## src/rtl/mux_scan_if.sv

```systemverilog
// Handshake bundle for mux_scan: channel data/select/enables in, registered word plus valid/ready out.
interface mux_scan_if #(
    parameter int WIDTH    = 3,
    parameter int CHANNELS = 4,
    parameter int SEL_W    = 2
);
    logic                      mode;
    logic [SEL_W-1:0]          s;
    logic [CHANNELS*WIDTH-1:0] din;
    logic [CHANNELS-1:0]       ch_en;
    logic                      out_ready;
    logic [WIDTH-1:0]          f;
    logic [SEL_W-1:0]          f_ch;
    logic                      f_valid;

    modport master (
        output mode, s, din, ch_en, out_ready,
        input  f, f_ch, f_valid
    );

    modport slave (
        input  mode, s, din, ch_en, out_ready,
        output f, f_ch, f_valid
    );
endinterface

```

## src/rtl/mux_scan.sv

```systemverilog
// Channel multiplexer with a one-word registered output stage; manual select or round-robin scan
// over an enable mask, with valid/ready backpressure.
module mux_scan #(
    parameter int WIDTH    = 3,
    parameter int CHANNELS = 4,
    parameter int SEL_W    = 2
) (
    input logic       clk,
    input logic       rst,
    mux_scan_if.slave bus
);
    logic [WIDTH-1:0] f_q, f_d;
    logic [SEL_W-1:0] fCh_q, fCh_d;
    logic             fValid_q, fValid_d;
    logic [SEL_W-1:0] ptr_q, ptr_d;
    logic             loadSlot;
    logic             found;
    logic [SEL_W-1:0] scanIdx;
    int               nextIdx;
    logic [WIDTH-1:0] chanData [CHANNELS];

    for (genvar k = 0; k < CHANNELS; k++) begin : g_unpack
        assign chanData[k] = bus.din[k*WIDTH +: WIDTH];
    end

    // A new word may enter only when the stage is empty or its current word leaves this edge.
    assign loadSlot = !fValid_q || bus.out_ready;

    always_comb begin
        f_d      = f_q;
        fCh_d    = fCh_q;
        fValid_d = fValid_q;
        ptr_d    = ptr_q;
        found    = 1'b0;
        scanIdx  = '0;
        nextIdx  = 0;
        if (loadSlot) begin
            if (!bus.mode) begin
                if ({1'b0, bus.s} < (SEL_W+1)'(CHANNELS)) begin
                    f_d      = chanData[bus.s];
                    fCh_d    = bus.s;
                    fValid_d = 1'b1;
                end else begin
                    fValid_d = 1'b0;
                end
            end else begin
                fValid_d = 1'b0;
                // Search starts just after the last served channel and ends on that channel itself.
                for (int i = 1; i <= CHANNELS; i++) begin
                    nextIdx = (int'(ptr_q) + i) % CHANNELS;
                    scanIdx = SEL_W'(nextIdx);
                    if (!found && bus.ch_en[scanIdx]) begin
                        found    = 1'b1;
                        f_d      = chanData[scanIdx];
                        fCh_d    = scanIdx;
                        ptr_d    = scanIdx;
                        fValid_d = 1'b1;
                    end
                end
            end
        end
    end

    always_ff @(posedge clk or posedge rst) begin
        if (rst) begin
            f_q      <= '0;
            fCh_q    <= '0;
            fValid_q <= 1'b0;
            ptr_q    <= SEL_W'(CHANNELS - 1);
        end else begin
            f_q      <= f_d;
            fCh_q    <= fCh_d;
            fValid_q <= fValid_d;
            ptr_q    <= ptr_d;
        end
    end

    assign bus.f       = f_q;
    assign bus.f_ch    = fCh_q;
    assign bus.f_valid = fValid_q;
endmodule

```

## src/flat_wrapper.sv

```systemverilog
// flat-port wrapper written by rule: the top's interface ports become plain ports
module mux_scan_flat 
#(
    parameter int WIDTH    = 3,
    parameter int CHANNELS = 4,
    parameter int SEL_W    = 2
)
  (clk, rst, bus_mode, bus_s, bus_din, bus_ch_en, bus_out_ready, bus_f, bus_f_ch, bus_f_valid);
  mux_scan_if #(.WIDTH(WIDTH), .CHANNELS(CHANNELS), .SEL_W(SEL_W)) bus_i ();
  input logic clk;
  input logic rst;
  input wire logic [$bits(bus_i.mode)-1:0] bus_mode;
  input wire logic [$bits(bus_i.s)-1:0] bus_s;
  input wire logic [$bits(bus_i.din)-1:0] bus_din;
  input wire logic [$bits(bus_i.ch_en)-1:0] bus_ch_en;
  input wire logic [$bits(bus_i.out_ready)-1:0] bus_out_ready;
  output wire logic [$bits(bus_i.f)-1:0] bus_f;
  output wire logic [$bits(bus_i.f_ch)-1:0] bus_f_ch;
  output wire logic [$bits(bus_i.f_valid)-1:0] bus_f_valid;
  assign bus_i.mode = bus_mode;
  assign bus_i.s = bus_s;
  assign bus_i.din = bus_din;
  assign bus_i.ch_en = bus_ch_en;
  assign bus_i.out_ready = bus_out_ready;
  assign bus_f = bus_i.f;
  assign bus_f_ch = bus_i.f_ch;
  assign bus_f_valid = bus_i.f_valid;
  mux_scan #(.WIDTH(WIDTH), .CHANNELS(CHANNELS), .SEL_W(SEL_W)) u_core (.clk(clk), .rst(rst), .bus(bus_i));
endmodule
```

## config.mk

```make
export PLATFORM = ihp-sg13g2
export DESIGN_NAME = mux_scan_flat
export DESIGN_NICKNAME = d
export VERILOG_FILES = /design/src/rtl/mux_scan_if.sv /design/src/rtl/mux_scan.sv /design/src/flat_wrapper.sv
export SDC_FILE = /design/constraint.sdc
export NUM_CORES = 1
export LEC_CHECK = 0
export BUFFER_PORTS_ARGS = -buffer_cell sg13g2_buf_2
export CORE_AREA = 25 25 88 91
export CTS_BUF_LIST = sg13g2_buf_16
export DETAILED_ROUTE_END_ITERATION = 10
export DIE_AREA = 0 0 113 116
export PLACE_DENSITY = 0.7
export SLEW_MARGIN = 20
export SYNTH_ARGS = -nofsm -noshare
export SYNTH_HDL_FRONTEND = slang
export SYNTH_SLANG_ARGS = --single-unit
```

## constraint.sdc

```tcl
create_clock -name clk -period 1.85 [get_ports clk]
set_input_delay 0.185 -clock clk [delete_from_list [all_inputs] [get_ports clk]]
set_output_delay 0.185 -clock clk [all_outputs]
set_load 0.03 [all_outputs]
```

==> results of run 1 <==
==> how the worst max path moves through the flow <==
stage,endpoint,start,cells after the start
after floorplan,u_core.bus.f[2],u_core.ptr_q[0],7
after global placement,u_core.bus.f[0],u_core.ptr_q[0],6
after detailed placement,u_core.bus.f[0],u_core.ptr_q[0],6
after CTS,u_core.bus.f[0],u_core.ptr_q[0],6
after global routing,u_core.bus.f[0],u_core.ptr_q[0],6
final,u_core.bus.f[0],u_core.ptr_q[0],6
==> area by class of cell <==
type | count | area share [%]
sequential | 8 | 18.8
timing repair buffer | 33 | 13.9
clock buffer | 3 | 6.53
multi-input combinational | 85 | 59.0
inverter | 7 | 1.83
==> metrics by stage <==
stage                     cell area [µm²]  cells
after detailed placement             1950    133
final                                2080    136
after floorplan                      1810    106
after global routing                 2080    136
after global placement               1950    133
after CTS                            2080    136
==> cells by family after synthesis <==
logic type / after synthesis / synth area share (%)
muxes: 28 / 36.9
buffers and inverters: 13 / 10.6
xor gates and xnor gates: 3 / 2.40
AOI/OAI and AO/OA: 20 / 11.8
DFF: 8 / 21.6
and+or+nand+nor: 34 / 16.6
==> flip-flops by register name, indices dropped and copies added, names as in the netlist <==
register            count
u_core.ptr_q            2
u_core.bus.f_valid      1
u_core.bus.f            3
u_core.bus.f_ch         2
==> power by group through the flow <==
stage / logic [mW] / clock network [mW] / registers (mW)
finish: 0.594 / 0.298 / 0.336
global route: 0.639 / 0.313 / 0.342
CTS: 0.596 / 0.301 / 0.337
detailed placement: 0.593 / 0 / 0.337
global placement: 0.577 / 0 / 0.336
floorplan: 0.575 / 0 / 0.354
==> per-layer routing <==
metal	vias up	wire length (µm)	part of all wire, %
Metal5	-	0	0
Metal3	12	1590	44
Metal4	0	37	1.0
Metal2	390	1990	55
Metal1	464	-	-
==> cells in the final DEF (no fill, tap or decap), drive strengths merged <==
| master | synthesis | final |
|---|---|---|
| nand3b | 3 | 3 |
| or2 | 1 | 1 |
| a21o | 2 | 2 |
| a221oi | 4 | 4 |
| a22oi | 2 | 2 |
| o21ai | 5 | 5 |
| buf | 6 | 36 |
| nor2 | 7 | 7 |
| mux2 | 21 | 21 |
| a21oi | 7 | 7 |
| nor2b | 2 | 2 |
| dfrbpq | 8 | 8 |
| nor4 | 1 | 1 |
| inv | 7 | 7 |
| mux4 | 7 | 7 |
| xor2 | 1 | 1 |
| nand2b | 7 | 7 |
| nand3 | 3 | 3 |
| nor3 | 4 | 4 |
| xnor2 | 2 | 2 |
| nand2 | 6 | 6 |
==> critical path, stage by stage, from the launching register on <==
cell and delay [ns]:
dfrbpq_1 0.27, buf_1 0.20, o21ai_1 0.11, a221oi_1 0.34, inv_1 0.16, a21oi_1 0.10
a221oi_1 0.10
==> run_results.csv, run 1 <==
group,metric,value,unit
global_routing,largest_net_degree_at_the_start_of_global_routing,9,
layout,multi_input_area,1230,µm²
power_and_ir_drop,power_switching_share,28.8,%
critical_path,regToRegStartpoint,"u_core.ptr_q[0]",
global_routing,global_route.usage.total,3.87,%
layout,final.fill_count,236,
floorplanning,tapcell.inserted,0,
global_routing,grt_use_metal4,0,%
floorplanning,row_count,17,
critical_path,critical_path.max_fanout,8,
power_and_ir_drop,internal_power_summed_over_all_cells,0.875,mW
layout,drive_above_1_share,31.6,%
cts,cts_max_level,1,
run_status,run_status,"finished, final reports clean",
placed_design,finalWeightedCongestion,0.502,
yosys,yosys-top-cells-area,"dfrbpq_1, mux4_1, mux2_2",
routing,drt_first_pass_iters,4,
layout,fin_nets,160,
yosys,post_synth_instance_area,1810,µm²
cts,clock-sinks,8,
routing,drc_errors,0,
yosys,synth_sequential_area_ratio,21.6,%
cts,cts_hold_buffers,0,
sta,final.min_clock_period,1.41,ns
sta,hold_violations_final,0,
critical_path,crit_type,"flop to flop",
cts,cts_buffers,3,
sta,totalNegativeSetupSlack,0,ns
placed_design,io_buffer_count,27,
floorplanning,die_y,116,µm
yosys,synth.cells.most_frequent,"mux2_2, mux2_1, dfrbpq_1",
yosys,avgSynthCellArea,17.1,µm²
cts,worstSkewPairLatency,0.12,ns
floorplanning,pin_count,28,
cts,worst_setup_hold_path_clk_slew,0.02,ns
global_routing,grt_pass1_wl,5.71,mm
power_and_ir_drop,maximum_resistive_drop_on_vdd,2.76,mV
global_routing,grt_most_used_layer,"Metal2",
power_and_ir_drop,leak_pwr,135,nW
routing,ant_nets,0,
power_and_ir_drop,power.switching,0.353,mW
layout,register_area,392,µm²
critical_path,reg2reg_depth,6,
floorplanning,die_area,13100,µm²
critical_path,worst_r2r_endpoint,"u_core.bus.f[0]",
global_routing,grt.metal3_usage,6.13,%
yosys,yosys.area.top_type_share,21.6,%
sta,setup_viol,0,
power_and_ir_drop,total_power,1.23,mW
cts,tritoncts,"done",
cts,cts_max_path_buffers,2,
global_routing,grt_pass1_vias,935,
yosys,number_of_synthesized_register_bits,8,
hold_path,worst_hold_path_type,"primary input to flop",
cts,postCtsSetupBuffers,0,
critical_path,worstSetupEndpointType,"flop",
global_routing,initial_antenna_violation_count,0,
sta,postLayoutSetupSlackWorst,0.440,ns
yosys,synthesis.nets,128,
sta,fanout_violations,0,
critical_path,setup.worst_path.start_class,"flop",
yosys,netlist_instances,106,
sta,report.final.slew_viol_count,0,
cts,clk_root_buffer_cell,"buf_16",
routing,detail_route.vias_per_cell,6.37,
layout,area.growth.synth_to_final,14.9,%
yosys,synth-warning-count,1,
routing,drt-initial-drc-count,42,
global_routing,grt.overflow.total,0,
hold_path,holdPathEnd,"u_core.bus.f_valid",
cts,cts.repair.resized,0,
power_and_ir_drop,p_clk_share,24.3,%
sta,timing.max_slew.rel_slack,84.8,%
placed_design,dp_worst_setup_slack,0.447,ns
hold_path,hold-path-cell-count,3,
yosys,synthFlopType,"dfrbpq_1",
layout,post-route-util,51.9,%
critical_path,crit_required,1.83,ns
hold_path,worst_min_path_start,"bus_out_ready",
power_and_ir_drop,comb_power_share,48.4,%
run,maxCapViolCount,0,
floorplanning,floorplan.initialDensity,45.2,%
sta,worst_slew_pin_slew,0.381,ns
sta,top_achievable_clock_speed,0.709,GHz
placed_design,hpwl,3.01,mm
sta,setup_repair_after_global_routing_missed_its_margin,"no",
routing,totalWireLength,3.62,mm
layout,antenna-diode-count,0,
routing,wl_per_cell,26.6,µm
global_routing,use_metal2,9.70,%
yosys,ys_types,26,
sta,finalClockSkew,0.000822,ns
yosys,synth.most_common_cell,"mux2_2",
power_and_ir_drop,cellPowerDensity,590,nW/µm²
power_and_ir_drop,pwr-share-seq,27.4,%
sta,layout_worst_path_cycle_share,76.2,%
sta,hold_slack,0.293,ns
yosys,post-synth-top-area-cell,"dfrbpq_1",
critical_path,regToRegSetupSlack,0.44,ns
floorplanning,die_width,113,µm
floorplanning,placeableCoreArea,4010,µm²
critical_path,arrival,1.39,ns
routing,dr_total_vias,866,
No activity file was read; power rests on OpenSTA's default activity.
==> inputs of run 2 (changes only) <==
==> constraint.sdc (replaced) <==
create_clock -name clk -period 1.4 [get_ports clk]
set_input_delay 0.14 -clock clk [delete_from_list [all_inputs] [get_ports clk]]
set_output_delay 0.14 -clock clk [all_outputs]
set_load 0.03 [all_outputs]
==> run 2 against run 1 <==
Largest cell class unchanged. Combinational power is 38% higher. Final cell count up 1.5%. Critical endpoint is now u_core.bus.f[2]. Routed wire length decreased by 4.0%. Via count up 3.1%. Utilization increased by 0.86 points.
==> run_results.csv, run 2 (synthesis results as in run 1) <==
group,metric,value,unit
global_routing,largest_net_degree_at_the_start_of_global_routing,9,
global_routing,global_route.usage.total,3.68,%
critical_path,crit_path_most_repeated_cell,"buf_1",
global_routing,grt_pass1_wl,5.49,mm
critical_path,crit_chain,"buf_1 > buf_1 > mux4_1 > mux2_1 > nand2_1 > a221oi_1",
sta,report.final.slew_viol_count,0,
power_and_ir_drop,power_switching_share,27.7,%
critical_path,critical_path.max_fanout,8,
run_status,run_status,"finished, final reports clean",
power_and_ir_drop,power.switching,0.455,mW
sta,setup_viol,0,
critical_path,regToRegSetupSlack,0.14,ns
power_and_ir_drop,p_clk_share,23.5,%
placed_design,finalWeightedCongestion,0.501,
global_routing,grt_pass1_vias,917,
routing,wl_per_cell,25.2,µm
cts,cts_buffers,3,
sta,top_achievable_clock_speed,0.792,GHz
hold_path,hold-path-cell-count,3,
floorplanning,placeableCoreArea,4010,µm²
cts,cts_hold_buffers,0,
cts,cts_max_path_buffers,2,
layout,antenna-diode-count,0,
critical_path,setup.worst_path.start_class,"flop",
placed_design,hpwl,2.95,mm
placed_design,placed_area,1980,µm²
sta,postLayoutSetupSlackWorst,0.138,ns
routing,drt_first_pass_iters,4,
routing,detail_route.vias_per_cell,6.47,
critical_path,reg2reg_depth,6,
floorplanning,tapcell.inserted,0,
floorplanning,floorplan.initialDensity,45.2,%
floorplanning,row_count,17,
routing,drc_errors,0,
hold_path,worst_hold_path_type,"primary input to flop",
global_routing,initial_antenna_violation_count,0,
sta,totalNegativeSetupSlack,0,ns
routing,metal3_wirelength,1.60,mm
layout,fin_area,2120,µm²
cts,postCtsSetupBuffers,0,
layout,drive_above_1_share,33.3,%
power_and_ir_drop,maximum_resistive_drop_on_vdd,3.99,mV
routing,dr_total_vias,893,
floorplanning,pin_count,28,
critical_path,crit_slowest_cell,"dfrbpq_1",
layout,final_common_cell,"buf_2",
layout,area.growth.synth_to_final,16.8,%
critical_path,crit_type,"flop to flop",
sta,final.min_clock_period,1.26,ns
cts,worst_setup_hold_path_clk_slew,0.02,ns
global_routing,grt.overflow.total,0,
layout,most-common-layout-cells,"buf_2, mux2_2, mux2_1, dfrbpq_1",
power_and_ir_drop,comb_power_share,49.9,%
sta,finalClockSkew,0.000107,ns
routing,ant_nets,0,
layout,fin_nets,162,
sta,worst_slew_pin_slew,0.318,ns
floorplanning,die_width,113,µm
sta,setup_repair_after_global_routing_missed_its_margin,"no",
routing,route.metal4.wl,71,µm
cts,tritoncts,"done",
cts,cts_max_level,1,
routing,wirelength_metal2,1.81,mm
critical_path,arrival,1.25,ns
cts,cts.repair.resized,0,
placed_design,dp_worst_setup_slack,0.142,ns
placed_design,io_buffer_count,27,
cts,worstSkewPairLatency,0.12,ns
routing,totalWireLength,3.48,mm
critical_path,worst_path_largest_cell_delay,0.26,ns
floorplanning,die_area,13100,µm²
power_and_ir_drop,internal_power_summed_over_all_cells,1.19,mW
sta,hold_violations_final,0,
cts,clk_root_buffer_cell,"buf_16",
power_and_ir_drop,pwr-share-seq,26.6,%
critical_path,worstSetupEndpointType,"flop",
cts,clock-sinks,8,
floorplanning,die_y,116,µm
sta,layout_worst_path_cycle_share,90.2,%
routing,drt-initial-drc-count,89,
power_and_ir_drop,cellPowerDensity,777,nW/µm²
layout,number_of_flip_flops_under_the_largest_register_name,3,
sta,fanout_violations,0,
run,maxCapViolCount,0,
power_and_ir_drop,leak_pwr,133,nW
critical_path,crit_required,1.38,ns
sta,timing.max_slew.rel_slack,87.3,%
-- run 2: cell count changes in the layout (fill, tap and decap cells not counted), sizes merged --
cell / change
buf: +2
-- run 2: metrics by stage --
stage / hold WS (ns) / cells / power [mW] / utilization (%)
3_5_place_dp: 0.295 / 135 / 1.26 / 49.4
2_1_floorplan: 0.274 / 106 / 1.23 / -
5_1_grt: 0.282 / 138 / 1.73 / 52.8
6_report: 0.254 / 138 / 1.64 / 52.8
4_1_cts: 0.256 / 138 / 1.65 / 52.8
3_3_place_gp: 0.293 / 135 / 1.25 / 49.4
-- run 2: critical path: cells and delay by family, from the launching register on --
| kind | cells | cell delay, ns |
|---|---|---|
| buffers and inverters | 2 | 0.39 |
| AOI/OAI and AO/OA | 1 | 0.06 |
| and+or+nand+nor | 1 | 0.04 |
| muxes | 2 | 0.37 |
| DFF | 1 | 0.26 |
-- run 2: cell type report --
class                           instances  area (µm²)
Timing Repair Buffer                   35         323
Multi-Input combinational cell         85        1230
Clock buffer                            3         136
Sequential cell                         8         392
Fill cell                             234        1890
Inverter                                7        38.1
-- run 2: power groups by stage --
stage / sequential [mW] / combinational [mW] / clock [mW]
finish: 0.438 / 0.821 / 0.386
global route: 0.445 / 0.885 / 0.402
CTS: 0.439 / 0.824 / 0.390
detailed placement: 0.440 / 0.822 / 0
global placement: 0.437 / 0.808 / 0
floorplan: 0.468 / 0.760 / 0
-- run 2: metal layers --
| layer | GRT usage (%) | vias up | share of wire, % |
|---|---|---|---|
| Metal5 | 0 | - | 0 |
| Metal4 | 0 | 0 | 2.0 |
| Metal3 | 5.77 | 18 | 46 |
| Metal2 | 9.28 | 404 | 52 |
| Metal1 | - | 471 | - |
-- run 2: path summary, 6_finish.rpt --
check | from | to
worst max register to register | u_core.ptr_q[1] | u_core.bus.f[2]
worst max-delay path | u_core.ptr_q[1] | u_core.bus.f[2]
worst min-delay path | bus_out_ready | u_core.bus.f_valid
worst min register to register | u_core.bus.f[0] | u_core.bus.f[0]
min in group asynchronous | rst | u_core.ptr_q[0]
max in group asynchronous | rst | u_core.bus.f[1]
==> inputs of run 3 (changes only) <==
--- a/config.mk
+++ b/config.mk
@@ -10,6 +10,7 @@
 export CTS_BUF_LIST = sg13g2_buf_16
 export DETAILED_ROUTE_END_ITERATION = 10
 export DIE_AREA = 0 0 113 116
+export MAX_ROUTING_LAYER = Metal4
 export PLACE_DENSITY = 0.7
 export SLEW_MARGIN = 20
 export SYNTH_ARGS = -nofsm -noshare
==> run 3 against run 2 <==
Utilization unchanged. Power increased by 0.13%. Register-to-register slack about the same. Clock power about the same. Count of clock-buffer cells in the layout unchanged. Sequential share of layout area unchanged.
==> run_results.csv, run 3 (synthesis results as in run 1) <==
group,metric,value,unit
cts,cts_max_path_buffers,2,
layout,most-common-layout-cells,"buf_2, mux2_2, mux2_1, dfrbpq_1",
hold_path,worst_hold_path_type,"primary input to flop",
cts,cts.repair.resized,0,
global_routing,largest_net_degree_at_the_start_of_global_routing,9,
critical_path,crit_slowest_cell,"dfrbpq_1",
floorplanning,die_y,116,µm
routing,dr_total_vias,891,
power_and_ir_drop,maximum_resistive_drop_on_vdd,4.05,mV
sta,setup_viol,0,
critical_path,setup.worst_path.start_class,"flop",
cts,cts_hold_buffers,0,
sta,hold_violations_final,0,
cts,clk_root_buffer_cell,"buf_16",
critical_path,reg2reg_depth,6,
power_and_ir_drop,internal_power_summed_over_all_cells,1.19,mW
power_and_ir_drop,leak_pwr,133,nW
routing,drt-initial-drc-count,72,
critical_path,crit_type,"flop to flop",
run_status,run_status,"finished, final reports clean",
critical_path,worst_path_largest_cell_delay,0.27,ns
sta,hold_slack,0.255,ns
sta,timing.max_slew.rel_slack,86.9,%
routing,wl_per_cell,25.2,µm
routing,drc_errors,0,
cts,cts_buffers,3,
power_and_ir_drop,cellPowerDensity,778,nW/µm²
floorplanning,die_area,13100,µm²
routing,drt_first_pass_iters,4,
global_routing,grt.overflow.total,0,
cts,postCtsSetupBuffers,0,
floorplanning,tapcell.inserted,0,
layout,drive_above_1_share,33.3,%
sta,setup_repair_after_global_routing_missed_its_margin,"no",
sta,top_achievable_clock_speed,0.789,GHz
global_routing,grt_pass1_wl,5.52,mm
hold_path,hold-path-cell-count,3,
placed_design,numPlacedInstances,135,
placed_design,hpwl,2.95,mm
critical_path,crit_required,1.38,ns
cts,cts_max_level,1,
run,maxCapViolCount,0,
power_and_ir_drop,power.switching,0.457,mW
placed_design,finalWeightedCongestion,0.617,
sta,final.min_clock_period,1.27,ns
global_routing,grt_pass1_vias,923,
sta,finalClockSkew,0.000106,ns
cts,clock-sinks,8,
global_routing,global_route.usage.total,5.09,%
sta,fanout_violations,0,
floorplanning,floorplan.initialDensity,45.2,%
sta,report.final.slew_viol_count,0,
critical_path,cp.buffers_inverters,2,
cts,tritoncts,"done",
critical_path,arrival,1.25,ns
critical_path,critical_path.max_fanout,8,
routing,detail_route.vias_per_cell,6.46,
critical_path,crit_path_most_repeated_cell,"buf_1",
sta,postLayoutSetupSlackWorst,0.133,ns
critical_path,crit_chain,"buf_1 > buf_1 > mux4_1 > mux2_1 > nand2_1 > a221oi_1",
layout,antenna-diode-count,0,
floorplanning,row_count,17,
power_and_ir_drop,power_switching_share,27.8,%
layout,number_of_flip_flops_under_the_largest_register_name,3,
power_and_ir_drop,comb_power_share,50.0,%
sta,totalNegativeSetupSlack,0,ns
cts,worstSkewPairLatency,0.12,ns
layout,final_cells,138,
layout,area.growth.synth_to_final,16.8,%
layout,fin_nets,162,
placed_design,io_buffer_count,27,
cts,worst_setup_hold_path_clk_slew,0.02,ns
power_and_ir_drop,p_clk_share,23.4,%
floorplanning,die_width,113,µm
critical_path,crit_cells,6,
power_and_ir_drop,pwr-share-seq,26.6,%
routing,ant_nets,0,
sta,worst_slew_pin_slew,0.329,ns
global_routing,initial_antenna_violation_count,0,
sta,layout_worst_path_cycle_share,90.5,%
critical_path,timing.critical_path.max_delay_family,"buffers and inverters",
layout,final_common_cell,"buf_2",
floorplanning,placeableCoreArea,4010,µm²
routing,totalWireLength,3.48,mm
critical_path,worstSetupEndpointType,"flop",
floorplanning,pin_count,28,
placed_design,dp_worst_setup_slack,0.142,ns
run 3: final cells by class:
cell class                 instances  area [µm²]
multi-input combinational         85        1230
fill                             234        1890
timing repair buffer              35         323
sequential                         8         392
clock buffer                       3         136
inverter                           7        38.1
run 3: worst min-delay path, stage by stage:
cell	delay, ns
buf_2	0.05
nand2b_1	0.08
nand2b_1	0.06
run 3: path summary, 6_finish.rpt:
path	from	end	slack, ns
min	bus_out_ready	u_core.bus.f_valid	0.25
max	u_core.ptr_q[1]	u_core.bus.f[2]	0.13
min in group asynchronous	rst	u_core.ptr_q[0]	0.40
max in group asynchronous	rst	u_core.bus.f[1]	0.98
min reg2reg	u_core.bus.f[0]	u_core.bus.f[0]	0.30
max reg2reg	u_core.ptr_q[1]	u_core.bus.f[2]	0.13
run 3: power groups by stage:
stage               clock network, mW  logic [mW]  registers (mW)
finish                          0.386       0.823           0.438
floorplan                           0       0.760           0.468
global route                    0.402       0.886           0.445
CTS                             0.390       0.824           0.439
global placement                    0       0.808           0.437
detailed placement                  0       0.822           0.440
run 3: metrics by stage:
stage	utilization [%]	area (µm²)	power (mW)
after global placement	49.4	1980	1.25
after global routing	52.8	2120	1.73
after CTS	52.8	2120	1.65
after floorplan	-	1810	1.23
after detailed placement	49.4	1980	1.26
final	52.8	2120	1.65
run 3: metal layers:
metal	up-vias	wire (µm)	GRT usage, %
Metal1	470	-	-
Metal2	398	1850	9.35
Metal3	23	1560	5.74
Metal4	0	73	0
Metal5	-	0	-
